File: src/rtl/axi2ahb_pkg.sv
// ----------------------------------------------------------------------------
// axi2ahb_pkg : AHB/AXI encodings and bridge state types
// Rev 1.0
// ----------------------------------------------------------------------------
`default_nettype none

package axi2ahb_pkg;

  localparam logic [1:0] HTRANS_IDLE   = 2'b00;
  localparam logic [1:0] HTRANS_NONSEQ = 2'b10;

  localparam logic [2:0] HSIZE_BYTE    = 3'b000;
  localparam logic [2:0] HSIZE_HALF    = 3'b001;
  localparam logic [2:0] HSIZE_WORD    = 3'b010;

  localparam logic [2:0] HBURST_SINGLE = 3'b000;

  localparam logic [1:0] HRESP_OKAY    = 2'b00;
  localparam logic [1:0] HRESP_ERROR   = 2'b01;

  localparam logic [1:0] AXI_OKAY      = 2'b00;
  localparam logic [1:0] AXI_SLVERR    = 2'b10;
  localparam logic [1:0] AXI_DECERR    = 2'b11;

  typedef enum logic [2:0] {
    ST_IDLE  = 3'd0,
    ST_ADDR  = 3'd1,
    ST_DATA  = 3'd2,
    ST_BRESP = 3'd3,
    ST_RRESP = 3'd4
  } state_e;

  typedef enum logic {
    GRANT_READ  = 1'b0,
    GRANT_WRITE = 1'b1
  } grant_e;

endpackage

`default_nettype wire

File: src/rtl/axi2ahb_if.sv
// ----------------------------------------------------------------------------
// axi2ahb_if : AXI4-Lite and AHB-Lite bus bundles used by the bridge
// Rev 1.0
// ----------------------------------------------------------------------------
`default_nettype none

interface axi2ahb_axi_if #(
  parameter int ADDR_W = 32,
  parameter int DATA_W = 32
);
  logic [ADDR_W-1:0]   awaddr;
  logic                awvalid;
  logic                awready;
  logic [DATA_W-1:0]   wdata;
  logic [DATA_W/8-1:0] wstrb;
  logic                wvalid;
  logic                wready;
  logic [1:0]          bresp;
  logic                bvalid;
  logic                bready;
  logic [ADDR_W-1:0]   araddr;
  logic                arvalid;
  logic                arready;
  logic [DATA_W-1:0]   rdata;
  logic [1:0]          rresp;
  logic                rvalid;
  logic                rready;

  modport master (
    output awaddr, awvalid, wdata, wstrb, wvalid, bready, araddr, arvalid, rready,
    input  awready, wready, bresp, bvalid, arready, rdata, rresp, rvalid
  );

  modport slave (
    input  awaddr, awvalid, wdata, wstrb, wvalid, bready, araddr, arvalid, rready,
    output awready, wready, bresp, bvalid, arready, rdata, rresp, rvalid
  );
endinterface

interface axi2ahb_ahb_if #(
  parameter int ADDR_W = 32,
  parameter int DATA_W = 32
);
  logic              hsel;
  logic [ADDR_W-1:0] haddr;
  logic [1:0]        htrans;
  logic              hwrite;
  logic [2:0]        hsize;
  logic [2:0]        hburst;
  logic [DATA_W-1:0] hwdata;
  logic              hready_in;
  logic              hready_resp;
  logic [1:0]        hresp;
  logic [DATA_W-1:0] hrdata;

  modport master (
    output hsel, haddr, htrans, hwrite, hsize, hburst, hwdata, hready_in,
    input  hready_resp, hresp, hrdata
  );

  modport slave (
    input  hsel, haddr, htrans, hwrite, hsize, hburst, hwdata, hready_in,
    output hready_resp, hresp, hrdata
  );
endinterface

`default_nettype wire

File: src/rtl/axi2ahb_strb_dec.sv
// ----------------------------------------------------------------------------
// axi2ahb_strb_dec : maps a write strobe to AHB hsize and byte address
// Rev 1.0
// ----------------------------------------------------------------------------
`default_nettype none

module axi2ahb_strb_dec
  import axi2ahb_pkg::*;
#(
  parameter int ADDR_W = 32
) (
  input  logic [3:0]        wstrb,
  input  logic [ADDR_W-1:2] addr_hi,
  output logic [ADDR_W-1:0] haddr,
  output logic [2:0]        hsize,
  output logic              illegal
);

  always_comb begin
    haddr   = {addr_hi, 2'b00};
    hsize   = HSIZE_WORD;
    illegal = 1'b0;
    case (wstrb)
      4'b1111: hsize = HSIZE_WORD;
      4'b0011: hsize = HSIZE_HALF;
      4'b1100: begin hsize = HSIZE_HALF; haddr[1:0] = 2'b10; end
      4'b0001: begin hsize = HSIZE_BYTE; haddr[1:0] = 2'b00; end
      4'b0010: begin hsize = HSIZE_BYTE; haddr[1:0] = 2'b01; end
      4'b0100: begin hsize = HSIZE_BYTE; haddr[1:0] = 2'b10; end
      4'b1000: begin hsize = HSIZE_BYTE; haddr[1:0] = 2'b11; end
      // Sparse or empty strobes cannot be expressed as one AHB transfer.
      default: illegal = 1'b1;
    endcase
  end

endmodule

`default_nettype wire

File: src/rtl/axi2ahb_bridge.sv
// ----------------------------------------------------------------------------
// axi2ahb_bridge : AXI4-Lite slave to AHB-Lite master, one NONSEQ per access
// Rev 1.0
// ----------------------------------------------------------------------------
`default_nettype none

module axi2ahb_bridge
  import axi2ahb_pkg::*;
#(
  parameter int ADDR_W    = 32,
  parameter int DATA_W    = 32,
  parameter int MEM_BYTES = 65536
) (
  input  logic          hclk,
  input  logic          hreset,
  axi2ahb_axi_if.slave  axi,
  axi2ahb_ahb_if.master ahb
);

  localparam logic [ADDR_W:0] MEM_LIMIT = (ADDR_W+1)'(MEM_BYTES);

  state_e              state_q,     state_d;
  grant_e              last_grant_q, last_grant_d;
  logic                wr_ready_q,  wr_ready_d;
  logic                rd_ready_q,  rd_ready_d;
  logic                bvalid_q,    bvalid_d;
  logic                rvalid_q,    rvalid_d;
  logic [1:0]          bresp_q,     bresp_d;
  logic [1:0]          rresp_q,     rresp_d;
  logic [DATA_W-1:0]   rdata_q,     rdata_d;
  logic                hsel_q,      hsel_d;
  logic [1:0]          htrans_q,    htrans_d;
  logic                hwrite_q,    hwrite_d;
  logic [ADDR_W-1:0]   haddr_q,     haddr_d;
  logic [2:0]          hsize_q,     hsize_d;
  logic [DATA_W-1:0]   hwdata_q,    hwdata_d;
  logic                err_q,       err_d;

  logic [ADDR_W-1:0]   dec_haddr;
  logic [2:0]          dec_hsize;
  logic                dec_illegal;
  logic                wr_out_of_range;
  logic                rd_out_of_range;
  logic                wr_cand;
  logic                rd_cand;
  logic                data_err;

  axi2ahb_strb_dec #(.ADDR_W(ADDR_W)) u_strb_dec (
    .wstrb   (axi.wstrb),
    .addr_hi (axi.awaddr[ADDR_W-1:2]),
    .haddr   (dec_haddr),
    .hsize   (dec_hsize),
    .illegal (dec_illegal)
  );

  assign wr_out_of_range = ({1'b0, axi.awaddr} >= MEM_LIMIT);
  assign rd_out_of_range = ({1'b0, axi.araddr} >= MEM_LIMIT);
  assign wr_cand         = axi.awvalid & axi.wvalid;
  assign rd_cand         = axi.arvalid;
  assign data_err        = (ahb.hresp == HRESP_ERROR);

  always_comb begin
    state_d      = state_q;
    last_grant_d = last_grant_q;
    wr_ready_d   = 1'b0;
    rd_ready_d   = 1'b0;
    bvalid_d     = bvalid_q;
    rvalid_d     = rvalid_q;
    bresp_d      = bresp_q;
    rresp_d      = rresp_q;
    rdata_d      = rdata_q;
    hsel_d       = hsel_q;
    htrans_d     = htrans_q;
    hwrite_d     = hwrite_q;
    haddr_d      = haddr_q;
    hsize_d      = hsize_q;
    hwdata_d     = hwdata_q;
    err_d        = err_q;

    case (state_q)
      ST_IDLE: begin
        err_d = 1'b0;
        // Ready was raised last cycle and valid is held, so this cycle is the handshake.
        if (wr_ready_q) begin
          hwrite_d = 1'b1;
          haddr_d  = dec_haddr;
          hsize_d  = dec_hsize;
          hwdata_d = axi.wdata;
          if (dec_illegal) begin
            bresp_d  = AXI_SLVERR;
            bvalid_d = 1'b1;
            state_d  = ST_BRESP;
          end else if (wr_out_of_range) begin
            bresp_d  = AXI_DECERR;
            bvalid_d = 1'b1;
            state_d  = ST_BRESP;
          end else begin
            hsel_d   = 1'b1;
            htrans_d = HTRANS_NONSEQ;
            state_d  = ST_ADDR;
          end
        end else if (rd_ready_q) begin
          hwrite_d = 1'b0;
          haddr_d  = {axi.araddr[ADDR_W-1:2], 2'b00};
          hsize_d  = HSIZE_WORD;
          if (rd_out_of_range) begin
            rresp_d  = AXI_DECERR;
            rvalid_d = 1'b1;
            state_d  = ST_RRESP;
          end else begin
            hsel_d   = 1'b1;
            htrans_d = HTRANS_NONSEQ;
            state_d  = ST_ADDR;
          end
        end else if (wr_cand && (!rd_cand || last_grant_q == GRANT_READ)) begin
          wr_ready_d   = 1'b1;
          last_grant_d = GRANT_WRITE;
        end else if (rd_cand) begin
          rd_ready_d   = 1'b1;
          last_grant_d = GRANT_READ;
        end
      end

      ST_ADDR: begin
        if (ahb.hready_resp) begin
          hsel_d   = 1'b0;
          htrans_d = HTRANS_IDLE;
          state_d  = ST_DATA;
        end
      end

      ST_DATA: begin
        if (data_err) begin
          err_d = 1'b1;
        end
        if (ahb.hready_resp) begin
          if (hwrite_q) begin
            bresp_d  = (err_q || data_err) ? AXI_SLVERR : AXI_OKAY;
            bvalid_d = 1'b1;
            state_d  = ST_BRESP;
          end else begin
            rdata_d  = ahb.hrdata;
            rresp_d  = (err_q || data_err) ? AXI_SLVERR : AXI_OKAY;
            rvalid_d = 1'b1;
            state_d  = ST_RRESP;
          end
        end
      end

      ST_BRESP: begin
        if (axi.bready) begin
          bvalid_d = 1'b0;
          err_d    = 1'b0;
          state_d  = ST_IDLE;
        end
      end

      ST_RRESP: begin
        if (axi.rready) begin
          rvalid_d = 1'b0;
          err_d    = 1'b0;
          state_d  = ST_IDLE;
        end
      end

      default: state_d = ST_IDLE;
    endcase
  end

  always_ff @(posedge hclk or posedge hreset) begin
    if (hreset) begin
      state_q      <= ST_IDLE;
      last_grant_q <= GRANT_READ;
      wr_ready_q   <= 1'b0;
      rd_ready_q   <= 1'b0;
      bvalid_q     <= 1'b0;
      rvalid_q     <= 1'b0;
      bresp_q      <= 2'b00;
      rresp_q      <= 2'b00;
      rdata_q      <= '0;
      hsel_q       <= 1'b0;
      htrans_q     <= HTRANS_IDLE;
      hwrite_q     <= 1'b0;
      haddr_q      <= '0;
      hsize_q      <= 3'b000;
      hwdata_q     <= '0;
      err_q        <= 1'b0;
    end else begin
      state_q      <= state_d;
      last_grant_q <= last_grant_d;
      wr_ready_q   <= wr_ready_d;
      rd_ready_q   <= rd_ready_d;
      bvalid_q     <= bvalid_d;
      rvalid_q     <= rvalid_d;
      bresp_q      <= bresp_d;
      rresp_q      <= rresp_d;
      rdata_q      <= rdata_d;
      hsel_q       <= hsel_d;
      htrans_q     <= htrans_d;
      hwrite_q     <= hwrite_d;
      haddr_q      <= haddr_d;
      hsize_q      <= hsize_d;
      hwdata_q     <= hwdata_d;
      err_q        <= err_d;
    end
  end

  assign axi.awready   = wr_ready_q;
  assign axi.wready    = wr_ready_q;
  assign axi.arready   = rd_ready_q;
  assign axi.bvalid    = bvalid_q;
  assign axi.bresp     = bresp_q;
  assign axi.rvalid    = rvalid_q;
  assign axi.rresp     = rresp_q;
  assign axi.rdata     = rdata_q;

  assign ahb.hsel      = hsel_q;
  assign ahb.haddr     = haddr_q;
  assign ahb.htrans    = htrans_q;
  assign ahb.hwrite    = hwrite_q;
  assign ahb.hsize     = hsize_q;
  assign ahb.hburst    = HBURST_SINGLE;
  assign ahb.hwdata    = hwdata_q;
  assign ahb.hready_in = ahb.hready_resp;

endmodule

`default_nettype wire

File: src/flat_wrapper.sv
// flat-port wrapper written by rule: the top's interface ports become plain ports
module axi2ahb_bridge_flat import axi2ahb_pkg::*;
#(
  parameter int ADDR_W    = 32,
  parameter int DATA_W    = 32,
  parameter int MEM_BYTES = 65536
)
  (hclk, hreset, axi_awaddr, axi_awvalid, axi_wdata, axi_wstrb, axi_wvalid, axi_bready, axi_araddr, axi_arvalid, axi_rready, axi_awready, axi_wready, axi_bresp, axi_bvalid, axi_arready, axi_rdata, axi_rresp, axi_rvalid, ahb_hsel, ahb_haddr, ahb_htrans, ahb_hwrite, ahb_hsize, ahb_hburst, ahb_hwdata, ahb_hready_in, ahb_hready_resp, ahb_hresp, ahb_hrdata);
  axi2ahb_axi_if #(.ADDR_W(ADDR_W), .DATA_W(DATA_W)) axi_i ();
  axi2ahb_ahb_if #(.ADDR_W(ADDR_W), .DATA_W(DATA_W)) ahb_i ();
  input  logic hclk;
  input  logic hreset;
  input wire logic [$bits(axi_i.awaddr)-1:0] axi_awaddr;
  input wire logic [$bits(axi_i.awvalid)-1:0] axi_awvalid;
  input wire logic [$bits(axi_i.wdata)-1:0] axi_wdata;
  input wire logic [$bits(axi_i.wstrb)-1:0] axi_wstrb;
  input wire logic [$bits(axi_i.wvalid)-1:0] axi_wvalid;
  input wire logic [$bits(axi_i.bready)-1:0] axi_bready;
  input wire logic [$bits(axi_i.araddr)-1:0] axi_araddr;
  input wire logic [$bits(axi_i.arvalid)-1:0] axi_arvalid;
  input wire logic [$bits(axi_i.rready)-1:0] axi_rready;
  output wire logic [$bits(axi_i.awready)-1:0] axi_awready;
  output wire logic [$bits(axi_i.wready)-1:0] axi_wready;
  output wire logic [$bits(axi_i.bresp)-1:0] axi_bresp;
  output wire logic [$bits(axi_i.bvalid)-1:0] axi_bvalid;
  output wire logic [$bits(axi_i.arready)-1:0] axi_arready;
  output wire logic [$bits(axi_i.rdata)-1:0] axi_rdata;
  output wire logic [$bits(axi_i.rresp)-1:0] axi_rresp;
  output wire logic [$bits(axi_i.rvalid)-1:0] axi_rvalid;
  output wire logic [$bits(ahb_i.hsel)-1:0] ahb_hsel;
  output wire logic [$bits(ahb_i.haddr)-1:0] ahb_haddr;
  output wire logic [$bits(ahb_i.htrans)-1:0] ahb_htrans;
  output wire logic [$bits(ahb_i.hwrite)-1:0] ahb_hwrite;
  output wire logic [$bits(ahb_i.hsize)-1:0] ahb_hsize;
  output wire logic [$bits(ahb_i.hburst)-1:0] ahb_hburst;
  output wire logic [$bits(ahb_i.hwdata)-1:0] ahb_hwdata;
  output wire logic [$bits(ahb_i.hready_in)-1:0] ahb_hready_in;
  input wire logic [$bits(ahb_i.hready_resp)-1:0] ahb_hready_resp;
  input wire logic [$bits(ahb_i.hresp)-1:0] ahb_hresp;
  input wire logic [$bits(ahb_i.hrdata)-1:0] ahb_hrdata;
  assign axi_i.awaddr = axi_awaddr;
  assign axi_i.awvalid = axi_awvalid;
  assign axi_i.wdata = axi_wdata;
  assign axi_i.wstrb = axi_wstrb;
  assign axi_i.wvalid = axi_wvalid;
  assign axi_i.bready = axi_bready;
  assign axi_i.araddr = axi_araddr;
  assign axi_i.arvalid = axi_arvalid;
  assign axi_i.rready = axi_rready;
  assign axi_awready = axi_i.awready;
  assign axi_wready = axi_i.wready;
  assign axi_bresp = axi_i.bresp;
  assign axi_bvalid = axi_i.bvalid;
  assign axi_arready = axi_i.arready;
  assign axi_rdata = axi_i.rdata;
  assign axi_rresp = axi_i.rresp;
  assign axi_rvalid = axi_i.rvalid;
  assign ahb_hsel = ahb_i.hsel;
  assign ahb_haddr = ahb_i.haddr;
  assign ahb_htrans = ahb_i.htrans;
  assign ahb_hwrite = ahb_i.hwrite;
  assign ahb_hsize = ahb_i.hsize;
  assign ahb_hburst = ahb_i.hburst;
  assign ahb_hwdata = ahb_i.hwdata;
  assign ahb_hready_in = ahb_i.hready_in;
  assign ahb_i.hready_resp = ahb_hready_resp;
  assign ahb_i.hresp = ahb_hresp;
  assign ahb_i.hrdata = ahb_hrdata;
  axi2ahb_bridge #(.ADDR_W(ADDR_W), .DATA_W(DATA_W), .MEM_BYTES(MEM_BYTES)) u_core (.hclk(hclk), .hreset(hreset), .axi(axi_i), .ahb(ahb_i));
endmodule
File: config.mk
export PLATFORM = ihp-sg13g2
export DESIGN_NAME = axi2ahb_bridge_flat
export DESIGN_NICKNAME = d
export VERILOG_FILES = /design/src/rtl/axi2ahb_pkg.sv /design/src/rtl/axi2ahb_if.sv /design/src/rtl/axi2ahb_strb_dec.sv /design/src/rtl/axi2ahb_bridge.sv /design/src/flat_wrapper.sv
export SDC_FILE = /design/constraint.sdc
export NUM_CORES = 1
export LEC_CHECK = 0
export ABC_AREA = 1
export BUFFER_PORTS_ARGS = -buffer_cell sg13g2_buf_2
export CORE_MARGIN = 20
export CORE_UTILIZATION = 40
export DETAILED_ROUTE_END_ITERATION = 10
export HOLD_SLACK_MARGIN = 0.1
export PLACE_DENSITY = 0.66
export SLEW_MARGIN = 30
export SYNTH_ARGS = -nofsm -noshare
export SYNTH_HDL_FRONTEND = slang
export SYNTH_SLANG_ARGS = --single-unit
File: constraint.sdc
create_clock -name hclk -period 6.2 [get_ports hclk]
set_clock_uncertainty 0.2 [all_clocks]
set_input_delay 0.31 -clock hclk [delete_from_list [all_inputs] [get_ports hclk]]
set_output_delay 0.31 -clock hclk [all_outputs]
set_load 0.02 [all_outputs]
==> impl_results.rst, run 1 <==
.. list-table::
   :header-rows: 1

   * - Metric
     - Value
   * - Run status
     - finished, violations left
   * - Violated checks
     - max-fanout violations
   * - First element of the critical path
     - u_core.state_q[2]$_DFFE_PP0P_
   * - Setup TNS Final
     - 0 ns
   * - Portion of the post-synthesis area used by sequential elements
     - 0.581
   * - Diode count
     - 0
   * - Cell count after synthesis
     - 478
   * - Number of DRC markers in iteration 0
     - 301
   * - Xor and xnor fraction of the mapped netlist area
     - 0.00152
   * - Mean number of vias per cell
     - 5.31
   * - Number of maximum-capacitance constraint violations
     - 0
   * - Most repeated cell in the gate-level netlist after synthesis
     - dfrbpq_1
   * - Final count of negative-setup-slack endpoints
     - 0
   * - Worst path top cell family by delay
     - simple AND/OR/NAND/NOR gates
   * - Ratio of final minimum period to clock period
     - 0.306
   * - Type of the worst setup path
     - reg2reg
   * - Unique masters post-synth
     - 28
   * - Max VDD drop
     - 10,700 uV
   * - Multiplexer area fraction after synthesis
     - 0.130
   * - Number of antenna violations at the first check in global routing
     - 0
   * - List of cells traversed by the critical path
     - nor2_2, nand2_2, nor2_1, buf_1, buf_1, mux2_1
   * - Tap cells
     - 0
   * - Total vias in the final route
     - 5,035
   * - Longest individual stage delay on the worst path
     - 0.36 ns
   * - Headroom to the max-slew limit
     - 0.826
   * - Minimum setup slack among reg-to-reg paths
     - 4.30 ns
   * - Dpl cell area
     - 11,600 sq um
   * - Global-route wire length before repair
     - 39,400 microns
   * - DRC Markers
     - 0
   * - Maximum buffer depth of the clock tree
     - 3
   * - Half-perimeter wire length of the detailed placement result
     - 18,900 microns
   * - Tmin final
     - 1.90 ns
   * - Post-DRT Antenna Nets
     - 0
   * - Unrepaired setup endpoints after global routing
     - no
   * - Number of synthesis warnings
     - 1
   * - Top cells by area in the synthesized netlist
     - dfrbpq_1 58%, mux2_1 13%, nor2_1 4.9%
   * - Synth Cell Area
     - 9520 sq um
   * - Top post-synthesis cells by count
     - 113 x dfrbpq_1, 68 x mux2_1, 64 x nor2_1
   * - Floorplan Core Area
     - 23,300 sq um
   * - Smallest setup slack after layout
     - 4.30 ns
   * - Number of gates on the worst path with buffers counted
     - 6
   * - Synthesized-area fraction occupied by ao, oa, aoi and oai cells
     - 0.0728
   * - Final Hold Vio Count
     - 0
   * - Total leakage power
     - 658 nW
   * - Number of placed I/O pins
     - 258
   * - Area share of the largest cell type after synthesis
     - 0.581
   * - Synth area leader
     - dfrbpq_1
   * - Critical Path AT
     - 1.94 ns
   * - Capturing element type of the critical path
     - flip-flop
   * - Clock slew seen by the registers of the worst setup and hold paths
     - 0.02 ns
   * - Number of max-fanout violations in the final report
     - 1
   * - Number of synthesized register bits
     - 113
   * - Required time at the worst-slack endpoint
     - 6.24 ns
   * - Placer's final routability congestion estimate
     - 0.553
   * - Routed wire length
     - 26,900 microns
   * - Critical path launch point type
     - flip-flop
   * - Pin count of the biggest net entering global routing
     - 17
   * - Pre-CTS setup slack
     - 4.27 ns
   * - TritonCTS clock tree
     - built
   * - Worst-Skew Late Latency
     - 0.36 ns
   * - Setup crit end
     - u_core.ahb.hwdata[31]$_DFFE_PP0P_
   * - Number of H-tree branching levels
     - 5
   * - Cell area power density
     - 239 nW/um^2
   * - Setup bufs post-CTS
     - 0
   * - HP Class
     - reg2reg
   * - CTS root buffer
     - buf_8
   * - Simple-Gate Fraction of Synth Area
     - 0.148
   * - Reg-to-reg startpoint
     - u_core.state_q[2]$_DFFE_PP0P_
   * - Final Net Count
     - 1,077
   * - Initial Util
     - 0.409
   * - Dominant combinational cell family by area after synthesis
     - simple AND/OR/NAND/NOR gates
   * - Fraction of layout instances using a drive strength above 1
     - 0.334
   * - Fillers
     - 1,026
   * - Vias in the first global route
     - 5,380
   * - Die extent in x
     - 194 microns
   * - Highest achievable clock rate
     - 527 MHz
   * - Count of buffering cells on the critical path with inverters included
     - 2
   * - Slew at the pin closest to its max-slew limit
     - 0.438 ns
   * - Highest fanout seen on the critical path
     - 8
   * - Mean instance size in the synthesized netlist
     - 19.9 sq um
   * - Post-route design area
     - 15,500 sq um
   * - Area delta synth->final
     - 62.7%
   * - Area of the die
     - 37,700 sq um
   * - Flip-flop cell with the highest count after synthesis
     - dfrbpq_1
   * - Cell type of the slowest stage on the worst timing path
     - nor2_1
   * - Overall routing resource usage
     - 0.0938
   * - Worst-case reg-to-reg path depth
     - 6
   * - Clock sink total
     - 113
   * - GRT Residual Overflow
     - 0
   * - Final-report max-slew violation count
     - 0
   * - Post-Route Hold Slack
     - 0.100 ns
   * - Number of iterations in the first detailed-routing pass
     - 4
   * - Die Y
     - 194 microns
   * - Cell row count
     - 40
   * - Count of input and output buffers
     - 248
   * - RR Endpoint
     - u_core.ahb.hwdata[31]$_DFFE_PP0P_
   * - Number of buffers inserted during clock tree synthesis
     - 49
   * - Top cell by count, worst path
     - buf_1
   * - Detailed-route wire length per cell
     - 28.4 microns
[logic make-up after synthesis]
logic type,after synthesis
xor gates and xnor gates,1
and+or+nand+nor,169
buffers and inverters,50
muxes,68
AOI/OAI and AO/OA,76
other,1
DFF,113
[routing by layer]
layer | track usage | vias up | wire [microns]
Metal5 | 0 | - | 0
Metal4 | 0.00191 | 0 | 636
Metal3 | 0.128 | 89 | 10300
Metal2 | 0.261 | 2342 | 16000
Metal1 | - | 2604 | -
[layout by cell type, fill, tap and decap left out]
cell type,n
nand3b_1,2
tielo,5
a21o_1,1
mux2_1,68
nor2_2,5
buf_1,45
dlygate4sd3_1,140
inv_1,32
nand2_2,11
buf_2,248
dfrbpq_1,113
nand3_1,8
nand4_1,3
and2_1,1
nand2b_1,30
buf_16,16
o21ai_1,37
nor3_1,3
nor2b_1,4
xnor2_1,1
buf_8,33
nor4_1,1
nor3_2,2
a21oi_1,38
nand2_1,35
nor2_1,64
inv_4,1
inv_8,1
[cell type report]
class / instances / area (sq um) / area share
flip-flops and latches: 113 / 5540 / 0.357
repair buffers: 433 / 4860 / 0.314
multi-input cells: 314 / 3350 / 0.216
clock buffers: 49 / 1500 / 0.0971
inverters: 19 / 122 / 0.00785
clock inverters: 15 / 81.6 / 0.00527
tie cells: 5 / 36.3 / 0.00234
[where the power goes]
| group | switching [mW] | total, mW | internal, mW |
|---|---|---|---|
| clock | 0.300 | 1.07 | 0.770 |
| sequential | 0.120 | 1.56 | 1.44 |
| combinational | 0.553 | 1.07 | 0.514 |
[worst min-delay path: stages, from the launching register on]
cell and delay (ns):
dfrbpq_1 0.17, inv_1 0.03, a21oi_1 0.05
[registers in the layout (all words and copies together), names as in the netlist]
name	flops
u_core.axi.awready	1
u_core.axi.bvalid	1
u_core.axi.rvalid	1
u_core.axi.rdata	32
u_core.axi.arready	1
u_core.ahb.hsel	1
u_core.ahb.haddr	32
u_core.err_q	1
u_core.ahb.hwdata	32
u_core.ahb.hsize	2
u_core.state_q	3
u_core.axi.rresp	2
u_core.axi.bresp	2
u_core.ahb.hwrite	1
u_core.last_grant_q	1
[timing repair]
item | CTS | global route
setup endpoints to repair | 0 | 0
gates resized for setup | 0 | 0
hold buffers | 140 | 0
endpoints found under the hold margin | 107 | 0
[worst min path at each step]
stage | start | end | slack [ns] | depth (start not counted)
2_1_floorplan | u_core.err_q$_DFFE_PP0P_ | u_core.err_q$_DFFE_PP0P_ | 0.1 | 1
3_3_place_gp | u_core.axi.bresp[1]$_DFFE_PP0P_ | u_core.axi.bresp[1]$_DFFE_PP0P_ | 0.08 | 2
3_5_place_dp | u_core.axi.bvalid$_DFFE_PP0P_ | u_core.axi.bvalid$_DFFE_PP0P_ | 0.08 | 2
4_1_cts | axi_wstrb[3] | u_core.ahb.haddr[1]$_DFFE_PP0P_ | 0.10 | 4
5_1_grt | u_core.ahb.hsize[0]$_DFFE_PP0P_ | u_core.ahb.hsize[0]$_DFFE_PP0P_ | 0.12 | 2
6_report | u_core.axi.rresp[0]$_DFFE_PP0P_ | u_core.axi.rresp[0]$_DFFE_PP0P_ | 0.10 | 2
[stage by stage]
stage,util,std cells,power [mW]
global route,0.665,948,3.86
global placement,0.499,744,2.50
floorplan,-,482,2.17
detailed placement,0.499,744,2.52
finish,0.665,948,3.70
CTS,0.665,948,3.70
Note: power is estimated with default switching activity, not from simulation.
==> inputs of run 2 (changes only) <==
clock period = 2 ns   (was 6.2 ns; I/O delays follow)
==> impl_results.rst, run 2 (synthesis results as in run 1) <==
.. list-table::
   :header-rows: 1

   * - Metric
     - Value
   * - Run status
     - finished, violations left
   * - Violated checks
     - max-fanout violations
   * - Headroom to the max-slew limit
     - 0.855
   * - Unrepaired setup endpoints after global routing
     - no
   * - Setup bufs post-CTS
     - 0
   * - GRT Residual Overflow
     - 0
   * - Global-route wire length before repair
     - 42,700 microns
   * - Max VDD drop
     - 23,600 uV
   * - Switching share of power
     - 0.270
   * - Floorplan Core Area
     - 23,300 sq um
   * - Required time at the worst-slack endpoint
     - 2.04 ns
   * - Final Net Count
     - 1,155
   * - Detailed-route wire length per cell
     - 29.9 microns
   * - Fraction of power consumed by sequential logic
     - 0.417
   * - Cell area power density
     - 700 nW/um^2
   * - Placer's final routability congestion estimate
     - 0.565
   * - Number of buffers inserted during clock tree synthesis
     - 49
   * - Half-perimeter wire length of the detailed placement result
     - 18,800 microns
   * - Post-DRT Antenna Nets
     - 0
   * - Clock slew seen by the registers of the worst setup and hold paths
     - 0.02 ns
   * - Die extent in x
     - 194 microns
   * - DRC Markers
     - 0
   * - Number of H-tree branching levels
     - 5
   * - Final count of negative-setup-slack endpoints
     - 0
   * - Number of DRC markers in iteration 0
     - 357
   * - Diode count
     - 0
   * - Number of placed I/O pins
     - 258
   * - Type of the worst setup path
     - in2reg
   * - Critical Path AT
     - 1.93 ns
   * - WL Metal4
     - 1550 microns
   * - HP Class
     - in2reg
   * - Wire length the detailed router placed on Metal2
     - 18,300 microns
   * - Number of antenna violations at the first check in global routing
     - 0
   * - Tap cells
     - 0
   * - Final Hold Vio Count
     - 0
   * - Share of power burned in combinational logic
     - 0.298
   * - Routed wire length
     - 30,700 microns
   * - Cell row count
     - 40
   * - Most used routing layer in global routing
     - Metal2
   * - Die Y
     - 194 microns
   * - Metal4 demand-to-capacity share in global routing
     - 0.00346
   * - Number of maximum-capacitance constraint violations
     - 0
   * - Power Internal
     - 8.57 mW
   * - Metal2 track demand over resource
     - 0.296
   * - Post-Route Hold Slack
     - 0.0859 ns
   * - Most frequent standard cell in the layout excluding fill and tap cells
     - buf_2
   * - Clock group share of total power
     - 0.285
   * - Clock sink total
     - 113
   * - Critical path launch point type
     - input port
   * - Vias in the first global route
     - 5,496
   * - Number of max-fanout violations in the final report
     - 1
   * - Pin count of the biggest net entering global routing
     - 17
   * - Number of iterations in the first detailed-routing pass
     - 4
   * - Total vias in the final route
     - 5,612
   * - Tmin final
     - 1.90 ns
   * - Area of the die
     - 37,700 sq um
   * - Switching power of the nets
     - 3.17 mW
   * - TritonCTS clock tree
     - built
   * - Ratio of final minimum period to clock period
     - 0.949
   * - Fraction of layout instances using a drive strength above 1
     - 0.316
   * - Overall routing resource usage
     - 0.103
   * - Worst-Skew Late Latency
     - 0.36 ns
   * - Maximum buffer depth of the clock tree
     - 3
   * - Sum of Metal3 wire segment lengths after detailed routing
     - 10,800 microns
   * - Total leakage power
     - 613 nW
   * - Mean number of vias per cell
     - 5.47
   * - Highest achievable clock rate
     - 527 MHz
   * - Most frequent cells in the layout
     - 250 x buf_2, 212 x dlygate4sd3_1, 113 x dfrbpq_1
   * - Highest fanout seen on the critical path
     - 2
   * - Metal3 Use GR
     - 0.131
   * - CTS root buffer
     - buf_8
   * - Area delta synth->final
     - 76.2%
   * - Final-report max-slew violation count
     - 0
   * - Count of input and output buffers
     - 248
   * - Slew at the pin closest to its max-slew limit
     - 0.363 ns
   * - Setup TNS Final
     - 0 ns
   * - Initial Util
     - 0.409
   * - Capturing element type of the critical path
     - flip-flop
run 2: changes by cell type in the layout (fill, tap and decap cells not counted):
cell | previous run | this run
buf_2 | 248 | 250
inv_1 | 32 | 31
inv_2 | 0 | 1
buf_4 | 0 | 1
dlygate4sd3_1 | 140 | 212
buf_8 | 33 | 36
run 2: repair_timing:
item                                    4_1_cts  5_1_grt
hold endpoints to repair                    129       46
gates resized for setup                       0        2
hold buffers                                164       48
endpoints found under the setup margin        0        3
run 2: worst paths after layout:
| check | end | cells past startpoint | from | slack, ns |
|---|---|---|---|---|
| max | u_core.ahb.hsel$_DFFE_PP0P_ | 12 | axi_araddr[21] | 0.10 |
| min | u_core.axi.rvalid$_DFFE_PP0P_ | 9 | axi_araddr[25] | 0.09 |
| max reg2reg | u_core.ahb.haddr[7]$_DFFE_PP0P_ | 9 | u_core.axi.awready$_DFF_PP0_ | 0.15 |
| min reg2reg | u_core.axi.rresp[1]$_DFFE_PP0P_ | 2 | u_core.axi.rresp[1]$_DFFE_PP0P_ | 0.09 |
| max in group asynchronous | u_core.ahb.haddr[28]$_DFFE_PP0P_ | 6 | hreset | 0.86 |
| min in group asynchronous | u_core.ahb.haddr[25]$_DFFE_PP0P_ | 4 | hreset | 0.35 |
run 2: stage by stage:
stage / cell area [sq um] / power (mW) / utilization / std cells / worst slack, ns
floorplan: 9550 / 6.70 / - / 482 / 0.502
global placement: 11700 / 7.77 / 0.503 / 750 / 0.465
detailed placement: 11700 / 7.84 / 0.503 / 750 / 0.415
CTS: 16000 / 11.5 / 0.686 / 978 / 0.101
global route: 16800 / 12.2 / 0.720 / 1026 / 0.0293
finish: 16800 / 11.7 / 0.720 / 1026 / 0.103
run 2: worst max-delay path, cell delays in order:
cell and delay, ns:
dlygate4sd3_1 0.37, buf_2 0.09, nor2_1 0.05, dlygate4sd3_1 0.37, nand3_1 0.07, nor2_1 0.12, nand2_1 0.09, dlygate4sd3_1 0.39
a21oi_1 0.10, nand2_1 0.08, nor2_1 0.06, nor2_1 0.04
run 2: metal layers:
layer | up-vias | share of wire
Metal5 | - | 0.0015
Metal4 | 4 | 0.050
Metal3 | 203 | 0.35
Metal2 | 2636 | 0.60
Metal1 | 2769 | -
run 2: layout make-up:
type                            count  area [sq um]
Sequential cell                   113          5540
Fill cell                         916          6520
Tie cell                            5          36.3
Clock buffer                       49          1500
Inverter                           19           123
Timing Repair Buffer              511          6140
Clock inverter                     15          81.6
Multi-Input combinational cell    314          3350
run 2: power by group through the flow:
stage                     Combinational [mW]  Clock [mW]  Sequential, mW
after global routing                    3.77        3.49            4.97
final                                   3.50        3.35            4.90
after CTS                               3.29        3.35            4.86
after detailed placement                2.98           0            4.86
after floorplan                         1.36           0            5.35
after global placement                  2.94           0            4.83
==> inputs of run 3 (changes only) <==
CTS_BUF_LIST = sg13g2_buf_8   (was not set)
==> impl_results.rst, run 3 (synthesis results as in run 1) <==
.. list-table::
   :header-rows: 1

   * - Metric
     - Value
   * - Ratio of final minimum period to clock period
     - 0.959
   * - Type of the worst setup path
     - in2reg
   * - Capturing element type of the critical path
     - flip-flop
   * - Most frequent standard cell in the layout excluding fill and tap cells
     - buf_2
   * - End point of the worst hold path
     - u_core.axi.bvalid$_DFFE_PP0P_
   * - Die Y
     - 194 microns
   * - Post-Route Hold Slack
     - 0.0893 ns
   * - Number of H-tree branching levels
     - 5
   * - Maximum buffer depth of the clock tree
     - 3
   * - GRT Residual Overflow
     - 0
   * - Area of the die
     - 37,700 sq um
   * - Critical path launch point type
     - input port
   * - Mean number of vias per cell
     - 5.37
   * - Pin count of the biggest net entering global routing
     - 17
   * - Number of max-fanout violations in the final report
     - 1
   * - Highest fanout seen on the critical path
     - 2
   * - Diode count
     - 0
   * - Cell row count
     - 40
   * - Reg-to-reg startpoint
     - u_core.state_q[2]$_DFFE_PP0P_
   * - Worst-Skew Late Latency
     - 0.29 ns
   * - Most frequent cells in the layout
     - 250 x buf_2, 157 x dlygate4sd3_1, 113 x dfrbpq_1
   * - Number of maximum-capacitance constraint violations
     - 0
   * - Unrepaired setup endpoints after global routing
     - no
   * - Clock sink total
     - 113
   * - Slew at the pin closest to its max-slew limit
     - 0.343 ns
   * - Violated checks
     - max-fanout violations
   * - Die extent in x
     - 194 microns
   * - Run status
     - finished, violations left
   * - Headroom to the max-slew limit
     - 0.863
   * - HP Start
     - u_core.axi.bvalid$_DFFE_PP0P_
   * - Minimum setup slack among reg-to-reg paths
     - 0.12 ns
   * - Final-report max-slew violation count
     - 0
   * - CTS root buffer
     - buf_8
   * - Count of input and output buffers
     - 248
   * - Area delta synth->final
     - 63.1%
   * - Clock slew seen by the registers of the worst setup and hold paths
     - 0.02 ns
   * - Worst-case reg-to-reg path depth
     - 8
   * - Number of DRC markers in iteration 0
     - 328
   * - Vias in the first global route
     - 5,450
   * - Final count of negative-setup-slack endpoints
     - 0
   * - RR Endpoint
     - u_core.axi.rresp[1]$_DFFE_PP0P_
   * - Critical Path AT
     - 1.90 ns
   * - Highest achievable clock rate
     - 522 MHz
   * - Half-perimeter wire length of the detailed placement result
     - 18,800 microns
   * - DRC Markers
     - 0
   * - Number of buffers inserted during clock tree synthesis
     - 49
   * - Tap cells
     - 0
   * - Post-DRT Antenna Nets
     - 0
   * - Fillers
     - 1,030
   * - Tmin final
     - 1.92 ns
   * - Number of antenna violations at the first check in global routing
     - 0
   * - Setup TNS Final
     - 0 ns
   * - Total vias in the final route
     - 5,216
   * - Floorplan Core Area
     - 23,300 sq um
   * - Number of iterations in the first detailed-routing pass
     - 4
   * - Cell area power density
     - 704 nW/um^2
   * - Routed wire length
     - 27,100 microns
   * - TritonCTS clock tree
     - built
   * - Final standard cell count with taps included and fillers excluded
     - 971
   * - Global-route wire length before repair
     - 40,200 microns
   * - Placer's final routability congestion estimate
     - 0.565
   * - Total leakage power
     - 653 nW
   * - Number of placed I/O pins
     - 258
   * - Max VDD drop
     - 14,500 uV
   * - Initial Util
     - 0.409
   * - Final Hold Vio Count
     - 0
   * - Placed cell count
     - 750
   * - Hold Crit Depth
     - 2
   * - Detailed-route wire length per cell
     - 28.0 microns
   * - Overall routing resource usage
     - 0.0952
   * - HP Class
     - reg2reg
   * - Final core utilization
     - 0.667
   * - Final Net Count
     - 1,100
   * - Fraction of layout instances using a drive strength above 1
     - 0.335
   * - Required time at the worst-slack endpoint
     - 1.98 ns
run 3: what timing repair did:
action                                  CTS  global route
resized for setup                         0             3
hold buffers                            157             0
setup buffers                             0             0
hold endpoints to repair                126             0
endpoints found under the setup margin    0             6
run 3: worst max-delay path, cell delays in order:
cell,delay (ns)
dlygate4sd3_1,0.37
buf_2,0.09
nor2_1,0.05
dlygate4sd3_1,0.37
nand3_1,0.08
nor2_2,0.08
nand2_1,0.07
dlygate4sd3_1,0.39
a21oi_1,0.10
nand2_1,0.08
nor2_1,0.06
nor2_1,0.04
run 3: cell type report:
| type | instances | area, sq um | share of cell area |
|---|---|---|---|
| clock buffers | 49 | 1160 | 0.0744 |
| clock inverters | 15 | 81.6 | 0.00526 |
| inverters | 19 | 123 | 0.00794 |
| multi-input cells | 314 | 3360 | 0.216 |
| flip-flops and latches | 113 | 5540 | 0.356 |
| tie cells | 5 | 36.3 | 0.00234 |
| repair buffers | 456 | 5240 | 0.338 |
run 3: metal layers:
layer	global-route usage	wire (microns)	vias to the layer above
Metal4	0.00310	1000	0
Metal2	0.267	16000	2421
Metal3	0.127	10100	142
Metal5	0	0	-
Metal1	-	-	2653
run 3: metrics by stage:
step / area (sq um) / worst slack (ns) / power (mW)
after floorplan: 9550 / 0.502 / 6.70
after global placement: 11700 / 0.465 / 7.77
after detailed placement: 11700 / 0.415 / 7.84
after CTS: 15500 / 0.0999 / 10.9
after global routing: 15500 / 0.0184 / 11.5
final: 15500 / 0.0829 / 10.9
run 3: worst max-delay path by stage:
stage,slack [ns],startpoint,to
after floorplan,0.50,hreset,u_core.ahb.haddr[0]$_DFFE_PP0P_
after global placement,0.47,u_core.state_q[2]$_DFFE_PP0P_,u_core.ahb.hwdata[1]$_DFFE_PP0P_
after detailed placement,0.41,u_core.state_q[2]$_DFFE_PP0P_,u_core.ahb.hwdata[3]$_DFFE_PP0P_
after CTS,0.1,u_core.axi.awready$_DFF_PP0_,u_core.ahb.haddr[7]$_DFFE_PP0P_
after global routing,0.02,u_core.axi.awready$_DFF_PP0_,u_core.ahb.haddr[7]$_DFFE_PP0P_
final,0.08,axi_araddr[21],u_core.ahb.hsel$_DFFE_PP0P_
run 3: where the power goes:
| part | total [mW] | switching, mW | internal (mW) |
|---|---|---|---|
| registers | 4.86 | 0.377 | 4.48 |
| clock network | 2.65 | 0.844 | 1.81 |
| logic | 3.43 | 1.73 | 1.70 |
